--- config.mk ---
export PLATFORM = ihp-sg13g2
export DESIGN_NAME = snake_motion_controller_flat
export DESIGN_NICKNAME = d
export VERILOG_FILES = /design/src/rtl/snake_motion_controller_if.sv /design/src/rtl/snake_motion_controller.sv /design/src/flat_wrapper.sv
export SDC_FILE = /design/constraint.sdc
export NUM_CORES = 1
export LEC_CHECK = 0
export BUFFER_PORTS_ARGS = -buffer_cell sg13g2_buf_2
export CORE_MARGIN = 20
export CORE_UTILIZATION = 35
export CTS_BUF_LIST = sg13g2_buf_8
export DETAILED_ROUTE_END_ITERATION = 8
export PLACE_DENSITY = 0.53
export SYNTH_ARGS = -nofsm -noshare
export SYNTH_HDL_FRONTEND = slang
export SYNTH_SLANG_ARGS = --single-unit
export TNS_END_PERCENT = 1
--- constraint.sdc ---
create_clock -name CLK -period 1.96 [get_ports CLK]
set_input_delay 0.098 -clock CLK [delete_from_list [all_inputs] [get_ports CLK]]
set_output_delay 0.098 -clock CLK [all_outputs]
set_load 0.01 [all_outputs]
--- src/rtl/snake_motion_controller_if.sv ---
// Signal bundle between the debouncers/VGA timing (master side) and the snake
// motion controller (slave side). The outputs feed DisplayDriver.
interface snake_motion_controller_if;
    logic       FRAME_TICK;
    logic       BTN_UP;
    logic       BTN_DOWN;
    logic       BTN_LEFT;
    logic       BTN_RIGHT;
    logic       START;
    logic       PAUSE;
    logic       GROW;
    logic [9:0] SnakeX;
    logic [9:0] SnakeY;
    logic [1:0] SnakeDir;
    logic [3:0] SnakeSize;
    logic       GAME_OVER;
    logic       STEP_PULSE;

    modport master (
        output FRAME_TICK, BTN_UP, BTN_DOWN, BTN_LEFT, BTN_RIGHT, START, PAUSE, GROW,
        input  SnakeX, SnakeY, SnakeDir, SnakeSize, GAME_OVER, STEP_PULSE
    );

    modport slave (
        input  FRAME_TICK, BTN_UP, BTN_DOWN, BTN_LEFT, BTN_RIGHT, START, PAUSE, GROW,
        output SnakeX, SnakeY, SnakeDir, SnakeSize, GAME_OVER, STEP_PULSE
    );
endinterface

--- src/rtl/snake_motion_controller.sv ---
// Snake head sequencer: direction requests, frame-paced stepping, 640x480 bounds
// and the IDLE/RUN/OVER game FSM. Define SNAKE_WRAP_EN to make walls wrap.
module snake_motion_controller #(
    parameter logic [9:0] STEP            = 10'd10,
    parameter logic [5:0] FRAMES_PER_STEP = 6'd4,
    parameter logic [9:0] START_X         = 10'd320,
    parameter logic [9:0] START_Y         = 10'd240
) (
    input  logic                      CLK,
    input  logic                      RST_N,
    snake_motion_controller_if.slave  bus
);
    typedef enum logic [1:0] {IDLE, RUN, OVER} state_t;

    localparam logic [1:0]  DIR_RIGHT = 2'd0;
    localparam logic [1:0]  DIR_DOWN  = 2'd1;
    localparam logic [1:0]  DIR_LEFT  = 2'd2;
    localparam logic [1:0]  DIR_UP    = 2'd3;
    localparam logic [10:0] X_MAX     = 11'd639;
    localparam logic [10:0] Y_MAX     = 11'd479;
    localparam logic [10:0] X_SPAN    = 11'd640;
    localparam logic [10:0] Y_SPAN    = 11'd480;

    state_t      state_q, state_d;
    logic [9:0]  x_q, x_d, y_q, y_d;
    logic [1:0]  dir_q, dir_d, pend_q, pend_d;
    logic [3:0]  size_q, size_d;
    logic [5:0]  cnt_q, cnt_d;
    logic        over_q, over_d, step_q, step_d;

    logic        req_valid;
    logic [1:0]  req_dir, eff_pend;
    logic [10:0] nx, ny, step_w;
    logic        hit;

    assign step_w = {1'b0, STEP};

    // Simultaneous buttons resolve UP > DOWN > LEFT > RIGHT
    always_comb begin
        req_valid = 1'b1;
        req_dir   = DIR_RIGHT;
        if (bus.BTN_UP)         req_dir = DIR_UP;
        else if (bus.BTN_DOWN)  req_dir = DIR_DOWN;
        else if (bus.BTN_LEFT)  req_dir = DIR_LEFT;
        else if (bus.BTN_RIGHT) req_dir = DIR_RIGHT;
        else                    req_valid = 1'b0;
    end

    // Candidate head for the direction that a step taken this cycle would use
    always_comb begin
        eff_pend = pend_q;
        if (req_valid && state_q != OVER && req_dir != (dir_q ^ 2'b10))
            eff_pend = req_dir;
        nx  = {1'b0, x_q};
        ny  = {1'b0, y_q};
        hit = 1'b0;
        case (eff_pend)
            DIR_RIGHT: begin
                nx  = {1'b0, x_q} + step_w;
                hit = nx > X_MAX;
`ifdef SNAKE_WRAP_EN
                if (hit) nx = nx - X_SPAN;
`endif
            end
            DIR_LEFT: begin
                nx  = {1'b0, x_q} - step_w;
                hit = {1'b0, x_q} < step_w;
`ifdef SNAKE_WRAP_EN
                if (hit) nx = {1'b0, x_q} + X_SPAN - step_w;
`endif
            end
            DIR_DOWN: begin
                ny  = {1'b0, y_q} + step_w;
                hit = ny > Y_MAX;
`ifdef SNAKE_WRAP_EN
                if (hit) ny = ny - Y_SPAN;
`endif
            end
            default: begin
                ny  = {1'b0, y_q} - step_w;
                hit = {1'b0, y_q} < step_w;
`ifdef SNAKE_WRAP_EN
                if (hit) ny = {1'b0, y_q} + Y_SPAN - step_w;
`endif
            end
        endcase
    end

    always_comb begin
        state_d = state_q;
        x_d     = x_q;
        y_d     = y_q;
        dir_d   = dir_q;
        pend_d  = pend_q;
        size_d  = size_q;
        cnt_d   = cnt_q;
        over_d  = over_q;
        step_d  = 1'b0;
        case (state_q)
            IDLE: begin
                pend_d = eff_pend;
                if (bus.START) state_d = RUN;
            end
            RUN: begin
                pend_d = eff_pend;
                if (bus.GROW && size_q != 4'd15) size_d = size_q + 4'd1;
                if (bus.FRAME_TICK && !bus.PAUSE) begin
                    if (cnt_q == FRAMES_PER_STEP - 6'd1) begin
                        cnt_d = 6'd0;
`ifdef SNAKE_WRAP_EN
                        x_d    = nx[9:0];
                        y_d    = ny[9:0];
                        dir_d  = eff_pend;
                        step_d = 1'b1;
`else
                        if (hit) begin
                            state_d = OVER;
                            over_d  = 1'b1;
                        end else begin
                            x_d    = nx[9:0];
                            y_d    = ny[9:0];
                            dir_d  = eff_pend;
                            step_d = 1'b1;
                        end
`endif
                    end else begin
                        cnt_d = cnt_q + 6'd1;
                    end
                end
            end
            OVER: begin
                // Restart takes precedence over any tick arriving with it
                if (bus.START) begin
                    state_d = RUN;
                    x_d     = START_X;
                    y_d     = START_Y;
                    dir_d   = DIR_RIGHT;
                    pend_d  = DIR_RIGHT;
                    size_d  = 4'd1;
                    cnt_d   = 6'd0;
                    over_d  = 1'b0;
                end
            end
            default: state_d = IDLE;
        endcase
    end

    always_ff @(posedge CLK or negedge RST_N) begin
        if (!RST_N) begin
            state_q <= IDLE;
            x_q     <= START_X;
            y_q     <= START_Y;
            dir_q   <= DIR_RIGHT;
            pend_q  <= DIR_RIGHT;
            size_q  <= 4'd1;
            cnt_q   <= 6'd0;
            over_q  <= 1'b0;
            step_q  <= 1'b0;
        end else begin
            state_q <= state_d;
            x_q     <= x_d;
            y_q     <= y_d;
            dir_q   <= dir_d;
            pend_q  <= pend_d;
            size_q  <= size_d;
            cnt_q   <= cnt_d;
            over_q  <= over_d;
            step_q  <= step_d;
        end
    end

    assign bus.SnakeX     = x_q;
    assign bus.SnakeY     = y_q;
    assign bus.SnakeDir   = dir_q;
    assign bus.SnakeSize  = size_q;
    assign bus.GAME_OVER  = over_q;
    assign bus.STEP_PULSE = step_q;
endmodule

--- src/flat_wrapper.sv ---
// flat-port wrapper written by rule: the top's interface ports become plain ports
module snake_motion_controller_flat 
#(
    parameter logic [9:0] STEP            = 10'd10,
    parameter logic [5:0] FRAMES_PER_STEP = 6'd4,
    parameter logic [9:0] START_X         = 10'd320,
    parameter logic [9:0] START_Y         = 10'd240
)
  (CLK, RST_N, bus_FRAME_TICK, bus_BTN_UP, bus_BTN_DOWN, bus_BTN_LEFT, bus_BTN_RIGHT, bus_START, bus_PAUSE, bus_GROW, bus_SnakeX, bus_SnakeY, bus_SnakeDir, bus_SnakeSize, bus_GAME_OVER, bus_STEP_PULSE);
  snake_motion_controller_if bus_i ();
  input  logic CLK;
  input  logic RST_N;
  input wire logic [$bits(bus_i.FRAME_TICK)-1:0] bus_FRAME_TICK;
  input wire logic [$bits(bus_i.BTN_UP)-1:0] bus_BTN_UP;
  input wire logic [$bits(bus_i.BTN_DOWN)-1:0] bus_BTN_DOWN;
  input wire logic [$bits(bus_i.BTN_LEFT)-1:0] bus_BTN_LEFT;
  input wire logic [$bits(bus_i.BTN_RIGHT)-1:0] bus_BTN_RIGHT;
  input wire logic [$bits(bus_i.START)-1:0] bus_START;
  input wire logic [$bits(bus_i.PAUSE)-1:0] bus_PAUSE;
  input wire logic [$bits(bus_i.GROW)-1:0] bus_GROW;
  output wire logic [$bits(bus_i.SnakeX)-1:0] bus_SnakeX;
  output wire logic [$bits(bus_i.SnakeY)-1:0] bus_SnakeY;
  output wire logic [$bits(bus_i.SnakeDir)-1:0] bus_SnakeDir;
  output wire logic [$bits(bus_i.SnakeSize)-1:0] bus_SnakeSize;
  output wire logic [$bits(bus_i.GAME_OVER)-1:0] bus_GAME_OVER;
  output wire logic [$bits(bus_i.STEP_PULSE)-1:0] bus_STEP_PULSE;
  assign bus_i.FRAME_TICK = bus_FRAME_TICK;
  assign bus_i.BTN_UP = bus_BTN_UP;
  assign bus_i.BTN_DOWN = bus_BTN_DOWN;
  assign bus_i.BTN_LEFT = bus_BTN_LEFT;
  assign bus_i.BTN_RIGHT = bus_BTN_RIGHT;
  assign bus_i.START = bus_START;
  assign bus_i.PAUSE = bus_PAUSE;
  assign bus_i.GROW = bus_GROW;
  assign bus_SnakeX = bus_i.SnakeX;
  assign bus_SnakeY = bus_i.SnakeY;
  assign bus_SnakeDir = bus_i.SnakeDir;
  assign bus_SnakeSize = bus_i.SnakeSize;
  assign bus_GAME_OVER = bus_i.GAME_OVER;
  assign bus_STEP_PULSE = bus_i.STEP_PULSE;
  snake_motion_controller #(.STEP(STEP), .FRAMES_PER_STEP(FRAMES_PER_STEP), .START_X(START_X), .START_Y(START_Y)) u_core (.CLK(CLK), .RST_N(RST_N), .bus(bus_i));
endmodule
# == After elaboration in Yosys (flattened, before gate mapping) ==
# Index checks and enable logic that the tools add are counted.
# totals
ff_bits,38
latch_bits,0
ram_bits,0
mem_bits_ro,0
input_bits,10
out_inout_bits,28
word_cells,105
n_memories,0
# classes
addsub,6
n_mul,0
n_div,0
n_lt_le_gt_ge,4
n_eq_ne,17
shifts,0
mux,48
n_bitwise,1
reduce_logical,20
# ops
op,count
$mux 10,8
$pmux 10 s2,4
$mux 2,12
$add 10x4->11 const B,2
$lt 10x4->1 const B,2
$sub 10x4->10 const B,2
$mux 6,3
$mux 1,12
$pmux 2 s2,3
$pmux 6 s2,1
$reduce_and 6->1,2
$gt 11x10->1 const B,1
$gt 11x9->1 const B,1
$ne 2x1->1 const B,5
$reduce_and 5->1,2
$mux 4,2
$ne 2x2->1 const B,4
$pmux 4 s2,1
$add 6x1->6 const B,1
$eq 6x2->1 const B,1
$reduce_and 3->1,2
$reduce_or 2->1,3
$add 4x1->4 const B,1
$eq 2x1->1 const B,2
13 further kinds,19

# == Logic depth before layout (Yosys ltp) ==
# Gate-level depths: netlist of run 1.
# depth
word_depth,14
depth_mapped,10
depth_no_buf,8

# == Worst setup path before layout of run 1 ==
# Ideal clock, no wire load.
# synth_path
kind,flip-flop to flip-flop
from,register u_core.dir_q[1] (netlist: u_core.bus.SnakeDir[1])
to,register u_core.x_q[9] (netlist: u_core.bus.SnakeX[9])
setup_time_ps,127
arrival_time_ps,1311
t_required_ps,1833
slack_ps,521
path_stages_with_launch,10
path_buffers,1
synth_period_minus_slack_ps,1439
cell_sequence,dfrbpq_1 xnor2_1 nor3_1 nand3b_1 nand2_1 a221oi_1 nand3_1 buf_4 or3_1 o21ai_1
# synth_between
elab_chain_cells,10
elab_cells_between_ends,16
cone_classes,eq/ne: 5; mux: 7; bitwise: 1; reduce/logical: 3
# synth_lines
element,line,source
start: declaration,snake_motion_controller.sv:26,"logic [1:0] dir_q, dir_d, pend_q, pend_d;"
start signal: assignment,snake_motion_controller.sv:163,dir_q <= dir_d;
$not 1->1 (no line) *,-,
$ne 2x2->1 *,snake_motion_controller.sv:52,if (req_valid && state_q != OVER && req_dir != (dir_q ^ 2'b10))
$logic_and 1x1->1 *,snake_motion_controller.sv:52,
$mux 2 *,snake_motion_controller.sv:52,
$eq 2x2->1 or $logic_not 2->1 (tied branches),snake_motion_controller.sv:57,case (eff_pend)
$pmux 10 s2,snake_motion_controller.sv:57,
$mux 10,snake_motion_controller.sv:116,if (hit) begin
$mux 10,snake_motion_controller.sv:108,if (cnt_q == FRAMES_PER_STEP - 6'd1) begin
$mux 10,snake_motion_controller.sv:107,if (bus.FRAME_TICK && !bus.PAUSE) begin
$pmux 10 s2,snake_motion_controller.sv:99,case (state_q)
end signal: assignment,snake_motion_controller.sv:151,x_q <= START_X;
end signal: assignment,snake_motion_controller.sv:161,x_q <= x_d;
end: declaration,snake_motion_controller.sv:25,"logic [9:0] x_q, x_d, y_q, y_d;"
# Mark *: on every way between the ends. The rest lies on a longest branch, timed or not. The select of a mux whose other input is x is not followed.
# A chain may end at the register's enable or synchronous reset.

# == Final worst setup path of run 1 ==
# layout_path
from,register u_core.dir_q[1] (netlist: u_core.bus.SnakeDir[1])
to,register u_core.y_q[5] (netlist: u_core.bus.SnakeY[5])
# layout_between
elab_chain_cells,11
elab_cells_between_ends,17
cone_classes,eq/ne: 5; mux: 7; bitwise: 1; reduce/logical: 4
# layout_lines
element,line,source
$not 1->1 (no line) *,-,
$ne 2x2->1 *,snake_motion_controller.sv:52,
$logic_and 1x1->1 *,snake_motion_controller.sv:52,
$mux 2 *,snake_motion_controller.sv:52,
$eq 2x2->1 or $logic_not 2->1 (tied branches),snake_motion_controller.sv:57,
$reduce_or 2->1 (no line),-,
$pmux 10 s2,snake_motion_controller.sv:57,
$mux 10,snake_motion_controller.sv:116,
$mux 10,snake_motion_controller.sv:108,
$mux 10,snake_motion_controller.sv:107,
$pmux 10 s2,snake_motion_controller.sv:99,
end signal: assignment,snake_motion_controller.sv:162,y_q <= y_d;
end: declaration,snake_motion_controller.sv:25,
# Marks and branches as above.

==> out/qor.yml, run 1 <==
cpPeakStageDelay_ps: 230
drc: 0
first_iter_violations: 146
clock_skew_ps: 2.450
r2r_cells: 9
core_um2: 12370
maxCapViolCount: 0
synthToLayoutAreaGrowth_pct: 13.38
dp_hpwl_um: 7297
r2r_start: "u_core.bus.SnakeDir[1]$_DFFE_PN0P_"
grt_overflow: 0
path_common_cell: "o21ai_1"
first_pass_iters: 4
cts_resized: 0
ys_warn_count: 1
max_freq_mhz: 578.4
clock_sinks: 36
die_height_um: 153.4
irDropWorstVdd_mv: 9.338
layout_setup_ws_ps: 231.0
post_drt_via_cell_ratio: 6.339
synth_area_per_cell_um2: 13.90
period_share_pct: 88.21
grt_usage_pct: 5.832
cts_tree: "built"
r2r-end: "u_core.bus.SnakeY[5]$_DFFE_PN1P_"
power.density_nw_per_um2: 622.2
holdPathStages: 2
critical_path_class: "reg2reg"
critical_path_required_ps: 2010
io_pins: 38
place_ws_ps: 161.6
crit_arrival_ps: 1780
min-delay-start: "bus_START"
globalplace.congestion: 0.4871
r2r_setup_slack_ps: 230
final.setup.tns_ps: 0
num-fill-cells: 806
tap_cells: 0
yosys.cell_types.count: 35
worst_pin_slew_ps: 314.6
cts_root_buf: "buf_8"
worstPathCellList: "xnor2_1, nor2_1, o21ai_1, and2_1, nor3_1, o21ai_1, buf_2, o21ai_1, o21ai_1"
vias: 2434
synth-seq-area-share_pct: 39.16
clock_latency_ps: 170
die_area_um2: 23540
wire_per_inst_um: 24.89
critical_path_peak_fanout: 8
rows: 29
drv_fanout: 0
leakage_nw: 471.7
relSlewSlack_pct: 87.45
hold_viol: 0
slowest_stage: "dfrbpq_1"
final_nets: 392
antenna_cells: 0
cts_hold_buf: 0
routed_wl_um: 9558
ys_ff_latch: 36
cts_buffers: 9
drive_gt1_share_pct: 13.54
hold_end: "u_core.bus.GAME_OVER$_DFFE_PN0P_"
start_kind: "flip-flop"
finalSetupViolations: 0
syn_area_um2: 4503
grt_pass1_wl_um: 15750
grt_max_degree: 9
cts_buffer_depth: 2
multi_input_area_um2: 2475
io_buffer_count: 35
seq_area_um2: 1764
ant_nets: 0
clkTransAtPathRegs_ps: 30
grt_pass1_vias: 2512
die_w_um: 153.4
slew_violations: 0
htree_levels: 3
outcome: "finished, final reports clean"
hold_path_class: "in2reg"
syn_inst: 324
fin_util_pct: 41.29
antenna_found_initial: 0
end_kind: "flip-flop"
min_period_ps: 1729
initial_core_util_pct: 36.42
rsz0062_at_grt: "no"
-- cells by family (layout without fill, tap and decap cells) --
family | count (synthesis) | after routing | synth area share, %
AND/OR/NAND/NOR | 145 | 145 | 29.29
AO/OA/AOI/OAI | 92 | 92 | 20.10
flip-flops | 36 | 36 | 39.16
buffers and inverters | 35 | 94 | 5.722
multiplexers | 9 | 9 | 3.626
XOR/XNOR | 6 | 6 | 1.934
other | 1 | 2 | 0.1612
-- cell usage after synthesis, drive strengths merged --
| cell type | number | share of area [%] |
|---|---|---|
| o21ai | 55 | 11 |
| dfrbpq | 36 | 39 |
| nand2 | 32 | 5.2 |
| nor2 | 26 | 4.3 |
| inv | 23 | 2.8 |
| and2 | 20 | 4.0 |
| a21oi | 17 | 3.4 |
| buf | 12 | 2.9 |
| nor3 | 12 | 2.6 |
| nand3 | 11 | 2.2 |
| mux2 | 9 | 3.6 |
| a22oi | 8 | 1.9 |
| nand2b | 8 | 1.7 |
| a221oi | 7 | 2.3 |
| nor2b | 7 | 1.5 |
| nor4 | 6 | 1.7 |
| a21o | 5 | 1.4 |
| and3 | 5 | 1.4 |
| or2 | 5 | 1.0 |
| xnor2 | 5 | 1.6 |
| nand4 | 4 | 0.97 |
| and4 | 3 | 0.97 |
| nand3b | 3 | 0.85 |
| or3 | 3 | 0.85 |
| tielo | 1 | 0.16 |
| xor2 | 1 | 0.32 |
-- stage by stage --
stage | cell area, um2 | hold slack, ps | std cells | total power, W
after CTS | 5084 | 135.1 | 382 | 0.003196
after global routing | 5106 | 150.6 | 384 | 0.003401
after floorplan | 4511 | 177.3 | 325 | 0.002233
after global placement | 4850 | 284.9 | 369 | 0.002628
after detailed placement | 4850 | 288.0 | 369 | 0.002624
final | 5106 | 150.5 | 384 | 0.003177
-- cell type report --
| type | count | area share [%] |
|---|---|---|
| clock buffers | 9 | 4.158 |
| clock inverters | 4 | 0.4264 |
| inverters | 23 | 2.452 |
| multi-input cells | 252 | 48.47 |
| flip-flops and latches | 36 | 34.54 |
| tie cells | 2 | 0.2843 |
| repair buffers | 58 | 9.666 |
-- repair_timing --
action	in CTS	in global routing
setup buffers	0	2
hold endpoints to repair	0	0
setup endpoints to repair	0	1
-- cells in the final DEF (no fill, tap or decap), types with 2 or more instances in the layout --
cell,instances
buf_2,36
a21o_1,5
inv_1,27
or3_1,3
a221oi_1,7
o21ai_1,55
tielo,2
nand4_1,4
mux2_1,9
nand2b_1,7
buf_8,9
nand3_1,11
and4_1,3
nor3_1,11
nand2_1,31
xnor2_1,5
nand3b_1,3
and2_1,20
a22oi_1,8
or2_1,5
a21oi_1,17
nor2b_1,6
and3_1,5
nor4_1,5
dfrbpq_1,36
nor2_1,25
buf_1,21
-- flip-flops by register name, indices dropped and copies added (netlist names) --
register / count
u_core.state_q: 2
u_core.bus.SnakeX: 9
u_core.cnt_q: 6
u_core.bus.GAME_OVER: 1
u_core.bus.SnakeY: 9
u_core.pend_q: 2
u_core.bus.SnakeDir: 2
u_core.bus.STEP_PULSE: 1
u_core.bus.SnakeSize: 4
-- per-layer routing --
layer	wire length, um	track usage (%)	up-vias
Metal5	9	0	-
Metal2	5038	14.66	1103
Metal3	4243	9.232	47
Metal1	-	-	1282
Metal4	268	0.09709	2
-- power by group --
group | switching (W) | internal [W]
logic | 0.000621 | 0.000462
clock network | 0.000217 | 0.000343
registers | 0.000192 | 0.00134
total | 0.00103 | 0.00215
-- critical path, delay by kind of cell (launching register included) --
kind,cells,cell delay (ps)
xor+xnor,1,140
flops,1,230
buf+inv,1,160
simple gates,3,520
compound gates,4,560
-- worst max-delay path by stage --
stage	startpoint	end	cells after the start
6_report	u_core.bus.SnakeDir[1]$_DFFE_PN0P_	u_core.bus.SnakeY[5]$_DFFE_PN1P_	9
4_1_cts	u_core.bus.SnakeDir[1]$_DFFE_PN0P_	u_core.bus.SnakeX[9]$_DFFE_PN0P_	8
5_1_grt	u_core.bus.SnakeDir[1]$_DFFE_PN0P_	u_core.bus.SnakeY[2]$_DFFE_PN0P_	9
3_3_place_gp	u_core.bus.SnakeDir[1]$_DFFE_PN0P_	u_core.bus.SnakeX[9]$_DFFE_PN0P_	8
3_5_place_dp	u_core.bus.SnakeDir[1]$_DFFE_PN0P_	u_core.bus.SnakeX[9]$_DFFE_PN0P_	8
2_1_floorplan	u_core.bus.SnakeDir[1]$_DFFE_PN0P_	u_core.bus.SnakeX[9]$_DFFE_PN0P_	9
Note: power is estimated with default switching activity, not from simulation.
==> run 2, diff against run 1 <==
Settings changed: CELL_PAD_IN_SITES_DETAIL_PLACEMENT from default to 0, CELL_PAD_IN_SITES_GLOBAL_PLACEMENT from default to 1, GPL_TIMING_DRIVEN from default to 0, PLACE_DENSITY 0.53 to 0.66.
==> run 2 against run 1 <==
  * Register-to-register slack got worse by 130 ps
  * Via count increased by 1.3%
  * Critical endpoint is now u_core.bus.SnakeDir[1]$_DFFE_PN0P_
  * Sequential power about the same
  * Final cell count increased by 2.6%
  * Hold slack got worse by 21 ps
  * Combinational power about the same
  * Final area increased by 2.7%
  * Non-clock buffer count increased by 10
  * First-iteration DRC count decreased by 6.8%
  * Clock skew increased by 1.8 ps
  * Core utilization increased by 1.1 points
  * Critical path depth increased by 1
==> out/qor.yml, run 2 (same netlist as run 1, synthesis figures left out) <==
outcome: "finished, final reports clean"
first_iter_violations: 136  # -6.8%
wl_metal4_um: 289  # +7.8%
final_common_cell: "o21ai_1"
final_nets: 402  # +2.6%
synthToLayoutAreaGrowth_pct: 16.40
cts_hold_buf: 0  # unchanged
clkTransAtPathRegs_ps: 30  # about the same
dp.cells: 375  # +1.6%
worstPathCellList: "buf_8, buf_1, nor2b_2, nor2_2, nand3b_1, a221oi_1, nor3_1, or2_1, o21ai_1, mux2_1"
grt_usage_pct: 5.794  # -0.038 points
clock_sinks: 36  # unchanged
multi_input_area_um2: 2489  # +0.59%
wire_per_inst_um: 25.35  # +1.9%
grt_max_degree: 9  # unchanged
ant_nets: 0  # unchanged
clock_latency_ps: 170  # about the same
finalSetupViolations: 0  # unchanged
top_usage_layer: "Metal2"
slowest_stage: "a221oi_1"
post_drt_via_cell_ratio: 6.256  # -1.3%
core_um2: 12370  # unchanged
cts_root_buf: "buf_8"
cpPeakStageDelay_ps: 210  # -20 ps
grtUsagemetal4_pct: 0.05825  # -0.039 points
vias: 2465  # +1.3%
io_buffer_count: 35  # unchanged
rows: 29  # unchanged
finalPower_w: 0.003171  # -0.18%
hold_viol: 0  # unchanged
cts_buffers: 9  # unchanged
end_kind: "flip-flop"
antenna_cells: 0  # unchanged
power.density_nw_per_um2: 604.9  # -2.8%
metal3_length_um: 4297  # +1.3%
period_share_pct: 94.99  # +6.8 points
drive_gt1_share_pct: 15.74  # +2.2 points
grt_pass1_wl_um: 15230  # -3.3%
maxCapViolCount: 0  # unchanged
hold_path_class: "in2reg"
dp_hpwl_um: 7523  # +3.1%
routed_wl_um: 9989  # +4.5%
grtUsagemetal2_pct: 14.93  # +0.27 points
critical_path_peak_fanout: 8  # unchanged
cts_tree: "built"
max_freq_mhz: 537.1  # -7.1%
tap_cells: 0  # unchanged
final_cell_mix: "o21ai_1, buf_2, dfrbpq_1, nand2_1, inv_1"
grt_overflow: 0  # unchanged
htree_levels: 3  # unchanged
num-fill-cells: 796  # -1.2%
r2r_setup_slack_ps: 100  # -130 ps
io_pins: 38  # unchanged
layout_setup_ws_ps: 98.22  # -132.8 ps
rsz0062_at_grt: "yes"
die_w_um: 153.4  # unchanged
grtUsagemetal3_pct: 8.922  # -0.31 points
cts_buffer_depth: 2  # unchanged
globalplace.congestion: 0.4861  # -0.21%
clock_skew_ps: 4.249  # +1.799 ps
worst_pin_slew_ps: 403.7  # +89.07 ps
drc: 0  # unchanged
drv_fanout: 0  # unchanged
place_ws_ps: -208.1  # -369.7 ps
first_pass_iters: 4  # unchanged
fin_util_pct: 42.39  # +1.1 points
cp_top_family: "simple AND/OR/NAND/NOR gates"
critical_path_required_ps: 2020  # about the same
wl_metal2_um: 5402  # +7.2%
antenna_found_initial: 0  # unchanged
initial_core_util_pct: 36.42  # unchanged
final_cells: 394  # +2.6%
seq_area_um2: 1764  # unchanged
start_kind: "flip-flop"
die_height_um: 153.4  # unchanged
leakage_nw: 467.4  # -0.89%
critical_path_class: "reg2reg"
min_period_ps: 1862  # +132.8 ps
crit_arrival_ps: 1920  # +140 ps
path_buf_inv: 2  # +1
grt_pass1_vias: 2369  # -5.7%
die_area_um2: 23540  # unchanged
relSlewSlack_pct: 83.90  # -3.6 points
slew_violations: 0  # unchanged
irDropWorstVdd_mv: 15.29  # +64%
-- run 2: final timing paths --
kind,startpoint,endpoint,cells past startpoint
max,u_core.state_q[1]$_DFFE_PN0P_,u_core.bus.SnakeDir[1]$_DFFE_PN0P_,10
min,bus_START,u_core.state_q[1]$_DFFE_PN0P_,2
max reg2reg,u_core.state_q[1]$_DFFE_PN0P_,u_core.bus.SnakeDir[1]$_DFFE_PN0P_,10
min reg2reg,u_core.bus.GAME_OVER$_DFFE_PN0P_,u_core.bus.GAME_OVER$_DFFE_PN0P_,2
max in group asynchronous,RST_N,u_core.bus.SnakeY[9]$_DFFE_PN0P_,4
min in group asynchronous,RST_N,u_core.state_q[1]$_DFFE_PN0P_,2
-- run 2: metal layers --
layer / part of all wire [%] / up-vias
Metal3: 43 / 54
Metal1: - / 1298
Metal5: 0 / -
Metal2: 54 / 1113
Metal4: 2.9 / 0
-- run 2: layout make-up --
| type | instances | share of cell area [%] |
|---|---|---|
| plain buffers | 12 | 2.561 |
| clock buffers | 9 | 4.050 |
| clock inverters | 4 | 0.4154 |
| inverters | 23 | 2.388 |
| multi-input cells | 252 | 47.49 |
| flip-flops and latches | 36 | 33.64 |
| tie cells | 2 | 0.2769 |
| repair buffers | 56 | 9.173 |
-- run 2: timing repair --
| item | 4_1_cts | 5_1_grt |
|---|---|---|
| pin swaps | 0 | 2 |
| hold endpoints to repair | 0 | 0 |
| gates resized for setup | 3 | 4 |
| setup endpoints to repair | 19 | 12 |
| gates cloned | 0 | 0 |
| setup buffers | 0 | 6 |
-- run 2: per-stage QoR --
stage                     setup TNS, ps  cell area (um2)  hold slack, ps
final                                 0             5242           129.5
after global routing             -14.64             5242           127.1
after CTS                             0             5178           122.7
after detailed placement          -2247             4937           282.6
after global placement                0             4828           279.6
after floorplan                       0             4511           177.3
-- run 2: report_power, final --
group          internal (W)  switching (W)  total, W
Clock              0.000343       0.000217  0.000560
Sequential          0.00133       0.000179   0.00151
Combinational      0.000479       0.000621   0.00110
Total               0.00215        0.00102   0.00317
==> run 3, diff against run 2 <==
Settings changed: PLACE_DENSITY 0.66 to default, PLACE_DENSITY_LB_ADDON from default to 0.1, SLEW_MARGIN from default to 20.
==> run 3 against run 2 <==
  * Non-clock buffer count up 1
  * Highest routed layer unchanged
  * Largest cell class unchanged
  * Combinational power about the same
  * Critical endpoint unchanged
  * Clock power hardly changed
==> out/qor.yml, run 3 (same netlist as run 1, synthesis figures left out) <==
first_iter_violations: 141  # +3.7%
vias: 2398  # -2.7%
ant_nets: 0  # unchanged
io_pins: 38  # unchanged
cts_buffers: 9  # unchanged
startpoint: "u_core.bus.SnakeX[1]$_DFFE_PN0P_"
crit_arrival_ps: 1890  # -30 ps
finalSetupViolations: 0  # unchanged
antenna_found_initial: 0  # unchanged
die_w_um: 153.4  # unchanged
grt_max_degree: 9  # unchanged
drv_fanout: 0  # unchanged
drive_gt1_share_pct: 16.20  # +0.47 points
rows: 29  # unchanged
grt_overflow: 0  # unchanged
r2r-end: "u_core.bus.SnakeDir[1]$_DFFE_PN0P_"
grt_pass1_vias: 2414  # +1.9%
clock_skew_ps: 5.419  # +1.171 ps
drc: 0  # unchanged
fin_util_pct: 42.51  # +0.12 points
outcome: "finished, final reports clean"
grt_usage_pct: 5.984  # +0.19 points
final_nets: 403  # +0.25%
relSlewSlack_pct: 85.90  # +2.0 points
die_height_um: 153.4  # unchanged
htree_levels: 3  # unchanged
r2r_cells: 11  # +1
maxCapViolCount: 0  # unchanged
seq_area_um2: 1764  # unchanged
wire_per_inst_um: 25.44  # +0.35%
r2r_setup_slack_ps: 130  # +30 ps
num-fill-cells: 793  # -0.38%
critical_path_class: "reg2reg"
dp_hpwl_um: 7728  # +2.7%
endpoint: "u_core.bus.SnakeDir[1]$_DFFE_PN0P_"
power.density_nw_per_um2: 606.3  # +0.23%
hold_slack_ps: 140.4  # +10.89 ps
irDropWorstVdd_mv: 6.489  # -58%
end_kind: "flip-flop"
critical_path_required_ps: 2020  # about the same
hold_path_class: "in2reg"
initial_core_util_pct: 36.42  # unchanged
min_period_ps: 1831  # -31.21 ps
wl_metal4_um: 278  # -3.8%
leakage_nw: 464.9  # -0.53%
core_um2: 12370  # unchanged
first_pass_iters: 4  # unchanged
grt_pass1_wl_um: 15830  # +4.0%
rsz0062_at_grt: "yes"
routed_wl_um: 10050  # +0.60%
clock_latency_ps: 170  # about the same
post_drt_via_cell_ratio: 6.071  # -3.0%
antenna_cells: 0  # unchanged
globalplace.congestion: 0.4770  # -1.9%
period_share_pct: 93.40  # -1.6 points
worst_pin_slew_ps: 353.6  # -50.02 ps
clkTransAtPathRegs_ps: 30  # about the same
slew_violations: 0  # unchanged
start_kind: "flip-flop"
hold_viol: 0  # unchanged
tap_cells: 0  # unchanged
critical_path_peak_fanout: 8  # unchanged
final_cell_mix: "o21ai_1, buf_2, dfrbpq_1, nand2_1, inv_1"
cts_tree: "built"
cts_root_buf: "buf_8"
clock_sinks: 36  # unchanged
metal3_length_um: 4382  # +2.0%
max_freq_mhz: 546.3  # +1.7%
r2r_start: "u_core.bus.SnakeX[1]$_DFFE_PN0P_"
die_area_um2: 23540  # unchanged
synthToLayoutAreaGrowth_pct: 16.72
wl_metal2_um: 5387  # -0.28%
final_common_cell: "o21ai_1"
cts_buffer_depth: 2  # unchanged
io_buffer_count: 35  # unchanged
multi_input_area_um2: 2495  # +0.22%
## run 3: repair_timing
item / CTS / global route
resized for setup: 3 / 4
setup buffers: 0 / 7
pin swaps: 0 / 6
endpoints found under the setup margin: 19 / 16
hold buffers: 0 / 0
## run 3: how the worst min path moves through the flow
stage / cells after the start / to / from / slack [ps]
finish: 2 / u_core.state_q[1]$_DFFE_PN0P_ / bus_START / 140
CTS: 2 / u_core.bus.GAME_OVER$_DFFE_PN0P_ / bus_START / 130
floorplan: 1 / u_core.bus.GAME_OVER$_DFFE_PN0P_ / bus_START / 180
global placement: 2 / u_core.bus.GAME_OVER$_DFFE_PN0P_ / u_core.bus.GAME_OVER$_DFFE_PN0P_ / 280
detailed placement: 2 / u_core.bus.GAME_OVER$_DFFE_PN0P_ / u_core.bus.GAME_OVER$_DFFE_PN0P_ / 290
global route: 2 / u_core.bus.GAME_OVER$_DFFE_PN0P_ / bus_START / 140
## run 3: power breakdown
group / internal (W) / switching (W)
clock network: 0.000343 / 0.000220
logic: 0.000485 / 0.000626
registers: 0.00133 / 0.000182
## run 3: routing by layer
layer	share of wire, %	GRT usage [%]
Metal2	54	14.93
Metal3	44	9.350
Metal4	2.8	0.3689
Metal5	0	0
## run 3: critical path, cell delays in order (launching register included)
cell and delay, ps:
dfrbpq_1 190, buf_8 80, buf_1 140, o21ai_1 210, and4_1 230, nand3_1 90
o21ai_1 130, nor3_1 90, or2_1 170, o21ai_1 100, buf_2 120, mux2_1 150
## run 3: cell type report
class	instances	share of cell area (%)
tie	2	0.2761
sequential	36	33.55
clock buffer	9	4.039
multi-input combinational	252	47.46
inverter	23	2.382
clock inverter	4	0.4142
timing repair buffer	57	9.320
buffer	12	2.554
## run 3: per-stage QoR
| step | setup WS, ps | power (W) | area (um2) | setup TNS, ps | std cells |
|---|---|---|---|---|---|
| final | 129.4 | 0.003187 | 5256 | 0 | 395 |
| after global routing | -2.936 | 0.003402 | 5256 | -4.717 | 395 |
| after CTS | 17.25 | 0.003192 | 5178 | 0 | 388 |
| after detailed placement | -256.2 | 0.002616 | 4937 | -2683 | 375 |
| after global placement | 230.6 | 0.002583 | 4828 | 0 | 360 |
| after floorplan | 521.4 | 0.002233 | 4511 | 0 | 325 |
